<file path="config.mk">
export PLATFORM = asap7
export DESIGN_NAME = lsu_mem_ctrl
export DESIGN_NICKNAME = d
export VERILOG_FILES = /design/src/rtl/lsu_pkg.sv /design/src/rtl/lsu_byte_lane.sv /design/src/rtl/lsu_mem_ctrl.sv
export SDC_FILE = /design/constraint.sdc
export NUM_CORES = 1
export LEC_CHECK = 0
export ABC_AREA = 1
export BUFFER_PORTS_ARGS = -buffer_cell BUFx4_ASAP7_75t_R
export CAP_MARGIN = 25
export CORE_ASPECT_RATIO = 0.6
export CORE_MARGIN = 1
export CORE_UTILIZATION = 40
export CORNER = BC
export CTS_CLUSTER_DIAMETER = 25
export CTS_CLUSTER_SIZE = 10
export DETAILED_ROUTE_END_ITERATION = 7
export PLACE_DENSITY = 0.69
export SYNTH_ARGS = -nofsm -noshare
export SYNTH_HDL_FRONTEND = slang
export SYNTH_SLANG_ARGS = --single-unit
export TNS_END_PERCENT = 1
</file>
<file path="constraint.sdc">
# times in ps, capacitances in fF
create_clock -name clk_i -period 440 [get_ports clk_i]
set_input_delay 22 -clock clk_i [delete_from_list [all_inputs] [get_ports clk_i]]
set_output_delay 22 -clock clk_i [all_outputs]
set_load 2 [all_outputs]
</file>
<file path="src/rtl/lsu_pkg.sv">
// Shared types and helpers for the load/store unit memory controller.
// Sizes, FSM states and the access-size byte count live here.
package lsu_pkg;

    typedef enum logic [1:0] {
        SZ_B = 2'b00,
        SZ_H = 2'b01,
        SZ_W = 2'b10
    } mem_size_e;

    typedef enum logic [2:0] {
        IDLE = 3'd0,
        RD0  = 3'd1,
        WR0  = 3'd2,
        RD1  = 3'd3,
        WR1  = 3'd4,
        RESP = 3'd5
    } lsu_state_e;

    // Size code 2'b11 is handled as a full word.
    function automatic logic [2:0] size_nbytes(input logic [1:0] sz);
        logic [2:0] nb;
        case (sz)
            2'b00:   nb = 3'd1;
            2'b01:   nb = 3'd2;
            default: nb = 3'd4;
        endcase
        return nb;
    endfunction

endpackage

</file>
<file path="src/rtl/lsu_byte_lane.sv">
// Combinational byte-lane steering: store merge into an old word and
// load extraction plus sign/zero extension from a two-word window.
module lsu_byte_lane
    import lsu_pkg::*;
(
    input  logic [31:0] buf0_i,
    input  logic [31:0] buf1_i,
    input  logic [31:0] data_i,
    input  logic [1:0]  off_i,
    input  logic [1:0]  size_i,
    input  logic        part_i,
    input  logic        uns_i,
    output logic [31:0] merged_o,
    output logic [31:0] load_o
);

    logic [2:0]  nb;
    logic [3:0]  k;
    logic [31:0] raw;

    assign nb = size_nbytes(size_i);

    // Lane i of word `part` holds request byte (part*4 + i - off).
    always_comb begin
        merged_o = part_i ? buf1_i : buf0_i;
        k        = '0;
        for (int i = 0; i < 4; i++) begin
            k = {1'b0, part_i, 2'(i)} - {2'b00, off_i};
            if (k < {1'b0, nb}) begin
                merged_o[8*i +: 8] = data_i[8*k[1:0] +: 8];
            end
        end
    end

    always_comb begin
        case (off_i)
            2'd0:    raw = buf0_i;
            2'd1:    raw = {buf1_i[7:0],  buf0_i[31:8]};
            2'd2:    raw = {buf1_i[15:0], buf0_i[31:16]};
            default: raw = {buf1_i[23:0], buf0_i[31:24]};
        endcase
    end

    always_comb begin
        case (size_i)
            2'(SZ_B): load_o = {{24{~uns_i & raw[7]}}, raw[7:0]};
            2'(SZ_H): load_o = {{16{~uns_i & raw[15]}}, raw[15:0]};
            default:  load_o = raw;
        endcase
    end

endmodule

</file>
<file path="src/rtl/lsu_mem_ctrl.sv">
// Load/store initiator for a single-port word memory without byte enables:
// read-modify-write for sub-word stores and word-boundary split handling.
module lsu_mem_ctrl
    import lsu_pkg::*;
#(
    parameter int ADDR_WIDTH = 30,
    parameter int WIDTH      = 32
) (
    input  logic                  clk_i,
    input  logic                  rst_i,
    input  logic                  req_valid_i,
    output logic                  req_ready_o,
    input  logic                  req_we_i,
    input  logic [31:0]           req_addr_i,
    input  logic [1:0]            req_size_i,
    input  logic                  req_unsigned_i,
    input  logic [WIDTH-1:0]      req_wdata_i,
    output logic                  rsp_valid_o,
    output logic [WIDTH-1:0]      rsp_rdata_o,
    output logic                  mem_read_o,
    output logic [ADDR_WIDTH-1:0] mem_raddr_o,
    input  logic [WIDTH-1:0]      mem_rdata_i,
    output logic                  mem_write_o,
    output logic [ADDR_WIDTH-1:0] mem_waddr_o,
    output logic [WIDTH-1:0]      mem_wdata_o
);

    lsu_state_e      state_q, state_d;
    logic            we_q, we_d;
    logic [31:0]     addr_q, addr_d;
    logic [1:0]      size_q, size_d;
    logic            uns_q, uns_d;
    logic [31:0]     wdata_q, wdata_d;
    logic [31:0]     buf0_q, buf0_d;
    logic [31:0]     buf1_q, buf1_d;

    logic [ADDR_WIDTH-1:0] w0;
    logic [ADDR_WIDTH-1:0] w1;
    logic [3:0]            span;
    logic                  split;
    logic                  full_word;
    logic [31:0]           merged;
    logic [31:0]           load_data;

    assign w0    = addr_q[ADDR_WIDTH+1:2];
    assign w1    = w0 + ADDR_WIDTH'(1);
    assign span  = {2'b00, addr_q[1:0]} + {1'b0, size_nbytes(size_q)};
    assign split = span > 4'd4;

    assign full_word = (req_addr_i[1:0] == 2'b00)
                     && (size_nbytes(req_size_i) == 3'd4);

    always_comb begin
        state_d = state_q;
        we_d    = we_q;
        addr_d  = addr_q;
        size_d  = size_q;
        uns_d   = uns_q;
        wdata_d = wdata_q;
        buf0_d  = buf0_q;
        buf1_d  = buf1_q;
        case (state_q)
            IDLE: begin
                if (req_valid_i && req_ready_o) begin
                    we_d    = req_we_i;
                    addr_d  = req_addr_i;
                    size_d  = req_size_i;
                    uns_d   = req_unsigned_i;
                    wdata_d = req_wdata_i;
                    buf0_d  = '0;
                    buf1_d  = '0;
                    state_d = (req_we_i && full_word) ? WR0 : RD0;
                end
            end
            RD0: begin
                buf0_d = mem_rdata_i;
                if (we_q)       state_d = WR0;
                else if (split) state_d = RD1;
                else            state_d = RESP;
            end
            WR0: state_d = split ? RD1 : RESP;
            RD1: begin
                buf1_d  = mem_rdata_i;
                state_d = we_q ? WR1 : RESP;
            end
            WR1:     state_d = RESP;
            RESP:    state_d = IDLE;
            default: state_d = IDLE;
        endcase
    end

    always_ff @(posedge clk_i) begin
        if (rst_i) begin
            state_q <= IDLE;
            we_q    <= 1'b0;
            addr_q  <= '0;
            size_q  <= '0;
            uns_q   <= 1'b0;
            wdata_q <= '0;
            buf0_q  <= '0;
            buf1_q  <= '0;
        end else begin
            state_q <= state_d;
            we_q    <= we_d;
            addr_q  <= addr_d;
            size_q  <= size_d;
            uns_q   <= uns_d;
            wdata_q <= wdata_d;
            buf0_q  <= buf0_d;
            buf1_q  <= buf1_d;
        end
    end

    lsu_byte_lane u_lane (
        .buf0_i   (buf0_q),
        .buf1_i   (buf1_q),
        .data_i   (wdata_q),
        .off_i    (addr_q[1:0]),
        .size_i   (size_q),
        .part_i   (state_q == WR1),
        .uns_i    (uns_q),
        .merged_o (merged),
        .load_o   (load_data)
    );

    // Writes are suppressed while reset is asserted so a dropped request
    // never commits a second half.
    always_comb begin
        req_ready_o = (state_q == IDLE) && !rst_i;
        mem_read_o  = (state_q == RD0) || (state_q == RD1);
        mem_raddr_o = '0;
        if (state_q == RD0) mem_raddr_o = w0;
        if (state_q == RD1) mem_raddr_o = w1;
        mem_write_o = ((state_q == WR0) || (state_q == WR1)) && !rst_i;
        mem_waddr_o = '0;
        mem_wdata_o = '0;
        if (mem_write_o) begin
            mem_waddr_o = (state_q == WR1) ? w1 : w0;
            mem_wdata_o = merged;
        end
        rsp_valid_o = (state_q == RESP);
        rsp_rdata_o = (rsp_valid_o && !we_q) ? load_data : '0;
    end

endmodule

</file>
# After elaboration in Yosys (flattened, before gate mapping)
# Cells that the tools add are included.
# classes
n_reduce_logical	20
magnitude_cmp	5
mux	24
bitwise_logic	3
n_eq_ne	11
shift	4
addsub	6
# ops
cell	count
case mux 32 bit (2 select lines)	3
two-way mux 32 bit	4
indexed part select 32 x 6 -> 8 bit	4
two-way mux 30 bit	4
case mux 32 bit (3 select lines)	1
two-way mux 8 bit	4
adder 30 x 1 -> 30 bit (second input constant)	1
less-than comparator 4 x 3 -> 1 bit	4
subtractor 3 x 2 -> 4 bit	4
case mux 3 bit (5 select lines)	1
case mux 3 bit (2 select lines)	2
equality test 3 bit (second input constant)	3
two-way mux 3 bit	3
logical NOT 2 bit	4
equality test 2 x 1 -> 1 bit (second input constant)	3
equality test 3 x 2 -> 1 bit (second input constant)	2
logical AND 1 bit	6
AND reduction 2 bit	3
adder 2 x 3 -> 4 bit	1
greater-than comparator 4 x 3 -> 1 bit (second input constant)	1
nonzero test 2 bit	2
equality test 3 x 1 -> 1 bit (second input constant)	1
logical NOT 3 bit	1
bitwise AND 1 bit	2
7 further kinds	9
# totals
register_bits	135
output_inout_bits	128

# Depth between registers and ports, before layout
# Gate-level depths: netlist of run 1.
# depth
ltp_word	8
depth_mapped	9

# Hierarchy
# Synthesis of run 1 repeated with hierarchy kept, for this count alone.
# hier_totals
hier_cells	1547
hier_area_um2	175.631
# modules_own_cells
mod	seq_area_each_um2	cells_per_inst	area_each_um2	instances
lsu_mem_ctrl	39.366	954	115.619	1
lsu_byte_lane	0.000	593	60.011	1

# Worst setup path before layout of run 1
# No wires, ideal clock.
# synth_timing
path_kind	register to output
from	register addr_q[2]
to	output port mem_raddr_o[25]
slack_ps	226.5
path_buffers	0
required_time_ps	418.0
arrival_time_ps	191.5
path_stages_with_launch	9
path_cell_list	DFFHQNx1 -> NOR2x2 -> NAND2x2 -> NOR2x2 -> NAND2x2 -> NOR2x2 -> NAND2x1 -> XOR2x1 -> OAI21x1
# synth_between
elab_chain_cells	2
# synth_rtl
element	line_no	source
start: declaration	lsu_mem_ctrl.sv:30	logic [31:0] addr_q, addr_d;
start signal: assignment	lsu_mem_ctrl.sv:105	addr_q <= addr_d;
adder 30 x 1 -> 30 bit	lsu_mem_ctrl.sv:46	assign w1 = w0 + ADDR_WIDTH'(1);
two-way mux 30 bit	lsu_mem_ctrl.sv:133	if (state_q == RD1) mem_raddr_o = w1;
end: declaration	lsu_mem_ctrl.sv:21	output logic [ADDR_WIDTH-1:0] mem_raddr_o,
# Every way passes these cells.

# Worst setup path after layout of run 1
# layout_timing
from	register state_q[2]
to	output port mem_waddr_o[25]
# layout_between
elab_chain_cells	4
elab_cells_between_ends	6
# layout_rtl
element	line_no	source
start: declaration	lsu_mem_ctrl.sv:28	lsu_state_e state_q, state_d;
start signal: assignment	lsu_mem_ctrl.sv:103	state_q <= state_d;
equality test 3 x 2 -> 1 bit / equality test 3 bit (equally long branches)	lsu_mem_ctrl.sv:134, lsu_mem_ctrl.sv:138	
logical OR 1 bit	lsu_mem_ctrl.sv:134	mem_write_o = ((state_q == WR0) || (state_q == WR1)) && !rst_i;
logical AND 1 bit	lsu_mem_ctrl.sv:134	
two-way mux 30 bit *	lsu_mem_ctrl.sv:137	if (mem_write_o) begin
end: declaration	lsu_mem_ctrl.sv:24	output logic [ADDR_WIDTH-1:0] mem_waddr_o,
# Every way passes the cells marked *; elsewhere a longest branch is shown, timed or not.

==> results of run 1 <==
-- Yosys cell counts (2+ instances only) --
cell type	number
AOI221x1	5
BUFx3	22
OA21x2	68
AO22x1	28
BUFx5	2
AND3x1	88
AO221x1	4
AOI22x1	70
NOR2x2	5
INVx1	157
NAND3x1	5
AOI21x1	61
XOR2x2	26
DFFHQNx1	135
BUFx6f	3
BUFx4f	2
INVx3	2
NAND2x1	99
INVx2	4
OAI21x1	39
AO32x1	12
OA211x2	26
AO21x1	183
OAI22x1	13
NOR2x1	135
NOR3x1	4
BUFx2	79
OR2x2	2
AND2x2	27
NAND2x2	8
-- logic make-up after synthesis --
logic type / count (synthesis) / synth area share
XOR/XNOR: 27 / 0.02889
flip-flops: 135 / 0.2618
AO/OA/AOI/OAI: 509 / 0.3752
AND/OR/NAND/NOR: 375 / 0.2276
buffers and inverters: 273 / 0.1065
-- area by class of cell --
cell class	count	area, sq um	share of cell area
clock inverters	3	0.2187	0.001136
flip-flops and latches	135	39.38	0.2046
clock buffers	27	7.538	0.03917
inverters	164	7.348	0.03818
multi-input cells	911	95.02	0.4937
repair buffers	446	39.75	0.2065
well taps	110	3.208	0.01667
-- registers in the layout, indices dropped and copies added (netlist names) --
register	count
state_q	3
buf1_q	32
wdata_q	32
addr_q	32
we_q	1
buf0_q	32
size_q	2
uns_q	1
-- final timing paths --
path	startpoint	depth (start not counted)	end	slack (ps)
min reg2reg	buf1_q[28]	3	buf1_q[28]	46
max	state_q[2]	8	mem_waddr_o[25]	47
min	req_valid_i	4	state_q[1]	4
max reg2reg	state_q[1]	6	addr_q[25]	128
-- worst register-to-register path, delay by kind of cell, from the launching register on --
family,cells,stage delay (ps)
compound gates,1,13
buf+inv,1,72
flops,1,52
simple gates,4,163
-- layer usage --
metal  part of all wire  wire length, um  global-route usage
M2                 0.40             1846              0.3065
M3                 0.43             2003              0.2159
M4                 0.14              638             0.04416
M5                0.030              140             0.01897
M6               0.0011                5                   0
M7                    0                0                   0
-- per-stage QoR --
step | cell area [sq um] | utilization | hold slack (ps) | total power [uW] | cells
floorplan | 150.4 | - | 24.73 | 1036 | 1319
global placement | 169.8 | 0.4573 | 43.08 | 1134 | 1565
detailed placement | 169.8 | 0.4573 | 43.22 | 1137 | 1565
CTS | 192.1 | 0.5175 | 0.6774 | 1884 | 1795
global route | 192.5 | 0.5184 | 1.427 | 1932 | 1796
finish | 192.5 | 0.5184 | 3.724 | 1890 | 1796
-- cell usage in the layout (no fill, tap or decap), types with 5 or more instances in the layout --
cell type,n
INVx3,5
OA211x2,26
NAND2x1,99
NOR2x2,5
DFFHQNx1,134
AND3x1,87
NAND2x2,8
XOR2x2,26
BUFx4,230
OAI22x1,13
BUFx16f,17
OAI21x1,39
OA21x2,68
AO32x1,12
AOI21x1,61
BUFx2,201
AOI221x1,5
NOR2x1,135
INVx2,5
INVx1,156
BUFx3,14
NAND3x1,5
AOI22x1,70
AND2x2,27
AO21x1,183
AO22x1,28
-- power by group --
part           total [uW]  internal, uW  leakage, uW  switching, uW
Sequential            564           528       0.0221           36.5
Clock                 715           490      0.00765            225
Combinational         611           252        0.104            359
Total                1890          1270        0.133            620
==> impl_results.md, run 1 <==
- Outcome: complete, no violations
- Max-cap check violation count: 0
- CP Class: flop to output port
- Unrepaired setup endpoints after global routing: no
- Post-DRT Antenna Nets: 0
- Delay-heaviest family, CP: buffers and inverters
- Period utilization: 0.8943
- Number of fill cells: 1934
- Setup slack at placement: 108.6 ps
- WP data arrival: 371 ps
- Critical path launch point type: flop
- Worst min path class: primary input to flop
- Half-perimeter wire length after placement: 3363 um
- Inserted Diodes: 0
- Synthesized cell area: 150.4 sq um
- Mapped Nets: 1422
- Fin. max-slew vios: 0
- Pin count of the biggest net entering global routing: 72
- Clk sinks: approximately 140
- Clock transition at path regs: 10 ps
- Worst-Skew Late Latency: 61 ps
- Crit path capture type: output port
- Die Footprint: 460.1 sq um
- Gpl congestion: between 0.6 and 0.7
- Die extent in y: around 17 um
- Routed len/inst: roughly 2.6 um
- H-tree Lvls: 4
- # rows: 55
- Die X: 27.03 um
- Synth Register Bits: 135
- First-pass GRT wire length: 6863 um
- Area delta synth->final: 27.97%
- Rel. slew slack: 0.1691
- Peak supply drop: 4959 uV
- PwrDens: approximately 9800 nW/um^2
- Post-CTS sizing: 0
- Count of nets after finishing: 1778
- Buffers & Inverters on Critical Path: 4
- Final Worst Setup Slack: 46.51 ps
- Core Area: 371.3 sq um
- Grt ovf: 0
- Critical Path RT: 418 ps
- Final Hold Viols: 0
- Setup TNS: 0 ps
- Synth top area cells: DFFHQNx1, AO21x1, NOR2x1
- Layout cell share with drive strength beyond 1: 0.3843
- I/O Buffers: 230
- Sequential fraction of the synthesis area: 0.2618
- Top FF cell, synth: DFFHQNx1
- Initial Utilization: 0.4051
- GRT Total Usage: 0.1199
- Cell taking the most area after synthesis: DFFHQNx1
- Final Skew: 5.986 ps
- Fraction of registers with async set/reset: 0
- DRT Pass-1 Iters: 4
- # hold bufs at CTS: 200
- CTS Buf Count: 17
- Vias in the first global route: about 12000
- I/O Pins: 231
- Synth Warn #: 1
- Crit-path max FO: 43
- Routed WL: between 4000 and 5000 um
- Mapped Cells: roughly 1300
- Critical path cell sequence: INVx1, NAND2x2, INVx3, OA21x2, INVx2, AO21x1, AOI21x1, BUFx4
- Clock root buffer: BUFx8
- Unique masters post-synth: 35
- DRT iter0 DRCs: 336
- Worst-Margin Slew: roughly 270 ps
- Fin crit period: around 390 ps
- Fmax achieved: 2541 MHz
- Vias: 13950
- Post-CTS setup repair buffer count: 0
- Avg Synthesized Cell Area: 0.1140 sq um
- Worst path max stage delay: 61 ps
- Area share of the largest cell type after synthesis: 0.2618
- Final setup viols: 0
- Leak: 0.1333 uW
- DR vias/cell: about 7.8
- CTS tree: done
- Longest Clk Path Bufs: 2
- DRC errors left: 0
- Slowest-stage cell, CP: OA21x2
(Power assumes the default switching activity.)
==> run 2: changes to the inputs <==
--- a/config.mk
+++ b/config.mk
@@ -8,7 +8,6 @@
 export ABC_AREA = 1
 export BUFFER_PORTS_ARGS = -buffer_cell BUFx4_ASAP7_75t_R
 export CAP_MARGIN = 25
-export CORE_ASPECT_RATIO = 0.6
 export CORE_MARGIN = 1
 export CORE_UTILIZATION = 40
 export CORNER = BC
==> run 2 against run 1 <==
Net effect: count of clock-buffer cells in the layout rose by 1; non-clock buffer count grew 53; clock skew fell by 3.1 ps; via count decreased by 1.0%; total power decreased by 2.3%; combinational power increased by 1%; sequential power hardly changed; largest cell class unchanged; highest routed layer is now M5.
==> impl_results.md, run 2 (synthesis gave the netlist of run 1 again) <==
- Fmax achieved: 2359 MHz (was 2541 MHz)
- Outcome: complete, no violations (unchanged)
- Fin. max-slew vios: 0 (unchanged)
- Worst r2r src: state_q[1] (unchanged)
- # rows: 71 (was 55)
- HP Start: req_wdata_i[12] (was req_valid_i)
- Period utilization: 0.9633 (was 0.8943)
- Post-DRT Antenna Nets: 0 (unchanged)
- PwrDens: 9402 nW/um^2 (was 9822 nW/um^2)
- Final Skew: 2.873 ps (was 5.986 ps)
- Routed WL: 4396 um (was 4633 um)
- I/O Pins: 231 (unchanged)
- Worst min path class: primary input to flop (unchanged)
- Half-perimeter wire length after placement: 3193 um (was 3363 um)
- Internal: 1249 uW (was 1270 uW)
- Routed len/inst: 2.336 um (was 2.580 um)
- Die extent in y: 21.39 um (was 17.02 um)
- DR vias/cell: 7.334 (was 7.766)
- Count of nets after finishing: 1831 (was 1778)
- Fin crit period: 423.8 ps (was 393.5 ps)
- Area of the multi-input gates: 95.02 sq um (unchanged)
- Post-CTS sizing: 0 (unchanged)
- DRC errors left: 0 (unchanged)
- H-tree Lvls: 4 (unchanged)
- I/O Buffers: 230 (unchanged)
- Longest Clk Path Bufs: 2 (unchanged)
- Sequential Power Share: 0.305 (was 0.298)
- CP Class: flop to output port (unchanged)
- Core Area: 370.6 sq um (was 371.3 sq um)
- Final Worst Setup Slack: 16.16 ps (was 46.51 ps)
- Inserted Diodes: 0 (unchanged)
- Final Hold Viols: 0 (unchanged)
- Max-cap check violation count: 0 (unchanged)
- Leak: 0.1350 uW (was 0.1333 uW)
- Crit path capture type: output port (unchanged)
- Vias: 13800 (was 13950)
- Area delta synth->final: 30.63% (was 27.97%)
- Gpl congestion: 0.5861 (was 0.6115)
- Critical Path RT: 418 ps (about the same)
- Peak supply drop: 3569 uV (was 4959 uV)
- Initial Utilization: 0.4058 (was 0.4051)
- WP data arrival: 402 ps (was 371 ps)
- DRT iter0 DRCs: 276 (was 336)
- Commonest non-fill, non-tap cell in the layout: BUFx2 (was BUFx4)
- Critical path launch point type: flop (unchanged)
- Setup TNS: 0 ps (unchanged)
- Final setup viols: 0 (unchanged)
- DRT Pass-1 Iters: 4 (unchanged)
- Power share of the clock group: 0.360 (was 0.378)
- CTS Buf Count: 17 (unchanged)
- Clock transition at path regs: 14 ps (was 10 ps)
- Layout cell share with drive strength beyond 1: 0.4034 (was 0.3843)
- Number of fill cells: 2014 (was 1934)
- Die Footprint: 457.5 sq um (was 460.1 sq um)
- Setup slack at placement: 99.43 ps (was 108.6 ps)
- Worst-Margin Slew: 267.4 ps (was 265.9 ps)
- GRT Total Usage: 0.1148 (was 0.1199)
- Vias in the first global route: 12440 (was 12150)
- Most frequent cells in the layout: BUFx2, BUFx4, AO21x1 (was BUFx4, BUFx2, AO21x1)
- Pin count of the biggest net entering global routing: 99 (was 72)
- # hold bufs at CTS: 255 (was 200)
- Worst-Skew Late Latency: 63 ps (was 61 ps)
- Clock root buffer: BUFx4 (was BUFx8)
- Crit-path max FO: 98 (was 43)
- P_sw: 598.1 uW (was 620.2 uW)
- Sw frac: 0.3238 (was 0.3281)
- Die X: 21.39 um (was 27.03 um)
- Clk sinks: 135 (unchanged)
- FF+latch area: 39.38 sq um (unchanged)
- CTS tree: done (unchanged)
- Rel. slew slack: 0.1645 (was 0.1691)
- Comb power frac: 0.334 (was 0.323)
- Unrepaired setup endpoints after global routing: no (unchanged)
- Post-CTS setup repair buffer count: 0 (unchanged)
- Crit path launch: state_q[2] (unchanged)
- Grt ovf: 0 (unchanged)
- First-pass GRT wire length: 6647 um (was 6863 um)
run 2: cell count changes in the layout (fill, tap and decap cells not counted), moves of 2 or more:
| cell | before | now |
|---|---|---|
| BUFx12 | 4 | 6 |
| BUFx2 | 201 | 258 |
| BUFx4f | 3 | 0 |
| BUFx3 | 14 | 9 |
| BUFx10 | 0 | 16 |
| BUFx16f | 17 | 0 |
| BUFx24 | 2 | 5 |
run 2: final timing paths:
kind	endpoint	slack [ps]	cells past startpoint
setup / recovery	mem_wdata_o[21]	16	8
hold / removal	wdata_q[12]	2	4
setup reg to reg	wdata_q[21]	133	8
hold reg to reg	buf1_q[24]	45	3
run 2: power by group through the flow:
stage | clock network (uW) | registers [uW] | logic [uW]
6_report | 666 | 564 | 618
5_1_grt | 683 | 566 | 640
4_1_cts | 669 | 564 | 612
3_5_place_dp | 0 | 577 | 553
3_3_place_gp | 0 | 577 | 550
2_1_floorplan | 0 | 567 | 468
run 2: layout make-up:
cell class                 count  share of cell area
clock buffer                  28             0.03540
clock inverter                 3            0.001262
inverter                     164             0.03741
multi-input combinational    911              0.4837
sequential                   135              0.2005
tap                          142             0.02108
timing repair buffer         499              0.2207
run 2: critical path: stages (launching register included):
cell	delay (ps)
DFFHQNx1	47
INVx1	25
NAND2x2	19
BUFx6f	27
XOR2x2	57
NAND2x2	27
NAND2x1	10
OA211x2	27
BUFx4	21
run 2: metrics by stage:
stage | util | cell area (sq um) | total power [uW] | hold WS [ps] | std cells
after CTS | 0.5295 | 196.2 | 1844 | 0.1985 | 1879
after global placement | 0.4599 | 170.4 | 1127 | 43.06 | 1593
after detailed placement | 0.4599 | 170.4 | 1130 | 43.20 | 1593
final | 0.5301 | 196.5 | 1847 | 1.779 | 1882
after floorplan | - | 150.4 | 1036 | 24.73 | 1319
after global routing | 0.5301 | 196.5 | 1889 | 0.2423 | 1882
run 2: layer usage:
layer  GRT usage  share of wire  wire [um]
M5       0.03063          0.036        158
M2        0.2586           0.37       1633
M3        0.2377           0.50       2185
M4       0.02865          0.095        418
M7             0              0          0
M6             0              0          0
==> run 3: changes to the inputs <==
--- a/config.mk
+++ b/config.mk
@@ -8,13 +8,15 @@
 export ABC_AREA = 1
 export BUFFER_PORTS_ARGS = -buffer_cell BUFx4_ASAP7_75t_R
 export CAP_MARGIN = 25
+export CELL_PAD_IN_SITES_DETAIL_PLACEMENT = 0
+export CELL_PAD_IN_SITES_GLOBAL_PLACEMENT = 1
 export CORE_MARGIN = 1
 export CORE_UTILIZATION = 40
 export CORNER = BC
 export CTS_CLUSTER_DIAMETER = 25
 export CTS_CLUSTER_SIZE = 10
 export DETAILED_ROUTE_END_ITERATION = 7
-export PLACE_DENSITY = 0.69
+export PLACE_DENSITY = 0.84
 export SYNTH_ARGS = -nofsm -noshare
 export SYNTH_HDL_FRONTEND = slang
 export SYNTH_SLANG_ARGS = --single-unit
==> run 3 against run 2 <==
Net effect: register-to-register slack better by 9 ps; count of clock-buffer cells in the layout down 9; global-route usage about the same; total power down 6.3%; sequential cell count unchanged; worst hold slack better by 1.2 ps; cell area up 0.19%; combinational power up 0.6%; sequential share of layout area about the same; routed wire length up 0.36%; setup slack worse by 2.0 ps; non-clock buffer count up 7.
==> impl_results.md, run 3 (synthesis gave the netlist of run 1 again) <==
- Crit path capture type: output port (unchanged)
- Vias in the first global route: 12370 (was 12440)
- Area of the multi-input gates: 95.02 sq um (unchanged)
- Worst min path class: primary input to flop (unchanged)
- Dpl cells: 1594 (was 1593)
- I/O Pins: 231 (unchanged)
- I/O Buffers: 230 (unchanged)
- Area delta synth->final: 30.87% (was 30.63%)
- Final setup viols: 0 (unchanged)
- Routed len/inst: 2.334 um (was 2.336 um)
- CTS Buf Count: 17 (unchanged)
- Internal: 1093 uW (was 1249 uW)
- Gpl congestion: 0.5978 (was 0.5861)
- # hold bufs at CTS: 263 (was 255)
- Buffers & Inverters on Critical Path: 2 (was 3)
- Max-cap check violation count: 0 (unchanged)
- Fmax achieved: 2348 MHz (was 2359 MHz)
- Half-perimeter wire length after placement: 3185 um (was 3193 um)
- Critical path cell sequence: NOR2x2, INVx3, NAND2x2, NOR2x1, AO21x1, OA211x2, BUFx4 (was INVx1, NAND2x2, BUFx6f, XOR2x2, NAND2x2, NAND2x1, OA211x2, BUFx4)
- Core Area: 370.6 sq um (unchanged)
- Post-CTS setup repair buffer count: 0 (unchanged)
- Sequential Power Share: 0.324 (was 0.305)
- CP Class: flop to output port (unchanged)
- Layout cell share with drive strength beyond 1: 0.4062 (was 0.4034)
- H-tree Lvls: 4 (unchanged)
- Worst r2r src: state_q[1] (unchanged)
- Sw frac: 0.3685 (was 0.3238)
- # rows: 71 (unchanged)
- Power share of the clock group: 0.316 (was 0.360)
- First-pass GRT wire length: 6657 um (was 6647 um)
- Clk sinks: 135 (unchanged)
- P_sw: 638.0 uW (was 598.1 uW)
- Fin crit period: 425.8 ps (was 423.8 ps)
- Fin. max-slew vios: 0 (unchanged)
- Rel. slew slack: 0.3411 (was 0.1645)
- Die X: 21.39 um (unchanged)
- Worst-Margin Slew: 210.8 ps (was 267.4 ps)
- Post-DRT Antenna Nets: 0 (unchanged)
- Crit path launch: addr_q[1] (was state_q[2])
- Critical Path RT: 418 ps (about the same)
- DRT Pass-1 Iters: 6 (was 4)
- Crit-path max FO: 36 (was 98)
- Die Footprint: 457.5 sq um (unchanged)
- DRT iter0 DRCs: 272 (was 276)
- Leak: 0.1338 uW (was 0.1350 uW)
- Grt ovf: 0 (unchanged)
- Unrepaired setup endpoints after global routing: no (unchanged)
- FF+latch area: 39.38 sq um (unchanged)
- Critical path launch point type: flop (unchanged)
- Worst-Skew Late Latency: 64 ps (was 63 ps)
- Inserted Diodes: 0 (unchanged)
- CTS tree: done (unchanged)
- Slowest-stage cell, CP: DFFHQNx1 (was XOR2x2)
- Routed WL: 4412 um (was 4396 um)
- Number of fill cells: 2007 (was 2014)
- WP data arrival: 404 ps (was 402 ps)
- Most frequent cells in the layout: BUFx2, BUFx4, AO21x1 (unchanged)
- Comb power frac: 0.360 (was 0.334)
- Post-CTS sizing: 0 (unchanged)
- Commonest non-fill, non-tap cell in the layout: BUFx2 (unchanged)
- Placed cell area: 170.6 sq um (was 170.4 sq um)
- Clock transition at path regs: 13 ps (was 14 ps)
- Final Skew: 3.306 ps (was 2.873 ps)
- Initial Utilization: 0.4058 (unchanged)
- Non-filler cells, final: 1890 (was 1882)
- Period utilization: 0.9678 (was 0.9633)
- Pin count of the biggest net entering global routing: 99 (unchanged)
- GRT Total Usage: 0.1151 (was 0.1148)
- Setup TNS: 0 ps (unchanged)
- Count of nets after finishing: 1838 (was 1831)
- Die extent in y: 21.39 um (unchanged)
- Delay-heaviest family, CP: simple AND/OR/NAND/NOR gates (was buffers and inverters)
- PwrDens: 8797 nW/um^2 (was 9402 nW/um^2)
- DRC errors left: 0 (unchanged)
- Worst path max stage delay: 70 ps (was 57 ps)
- Outcome: complete, no violations (unchanged)
- Clock root buffer: BUFx4 (unchanged)
- Vias: 13840 (was 13800)
- DR vias/cell: 7.324 (was 7.334)
- Design area: 196.8 sq um (was 196.5 sq um)
- Longest Clk Path Bufs: 2 (unchanged)
- Final Hold Viols: 0 (unchanged)
- Peak supply drop: 3153 uV (was 3569 uV)
- HP Start: req_unsigned_i (was req_wdata_i[12])
[run 3: routing by layer]
metal	part of all wire	vias to the layer above	GRT usage	routed length [um]
M7	0	-	0	0
M6	0	0	0	0
M5	0.030	0	0.02647	131
M4	0.11	158	0.03188	464
M3	0.48	961	0.2308	2135
M2	0.38	7410	0.2695	1681
M1	-	5314	-	-
[run 3: cell type report]
class / instances / share of cell area
Clock buffer: 19 / 0.02156
Clock inverter: 13 / 0.01393
Inverter: 164 / 0.03734
Multi-Input combinational cell: 911 / 0.4828
Sequential cell: 135 / 0.2001
Tap cell: 142 / 0.02104
Timing Repair Buffer: 506 / 0.2233
[run 3: worst paths after layout]
kind / cells after the start / slack (ps) / to
worst max-delay path: 7 / 14 / mem_wdata_o[19]
worst min-delay path: 4 / 3 / uns_q
worst max register to register: 8 / 142 / buf0_q[12]
worst min register to register: 3 / 46 / buf1_q[26]
[run 3: power groups by stage]
stage | logic, uW | registers [uW] | clock network (uW)
floorplan | 468 | 567 | 0
global placement | 555 | 576 | 0
detailed placement | 556 | 576 | 0
CTS | 619 | 562 | 550
global route | 647 | 564 | 565
finish | 622 | 561 | 547
[run 3: through the flow]
stage            util  hold slack (ps)  power (uW)  setup slack, ps
5_1_grt        0.5311           0.1585        1776            4.766
2_1_floorplan       -            24.73        1036            226.5
6_report       0.5311            2.970        1731            14.17
4_1_cts        0.5309           0.3803        1731            22.79
3_3_place_gp   0.4603            42.96        1130            101.0
3_5_place_dp   0.4603            43.14        1132            93.82
[run 3: worst register-to-register path, delay by kind of cell, from the launching register on]
family / cells / stage delay, ps
AOI/OAI and AO/OA: 1 / 52
buffers and inverters: 2 / 97
DFF: 1 / 54
and+or+nand+nor: 5 / 91
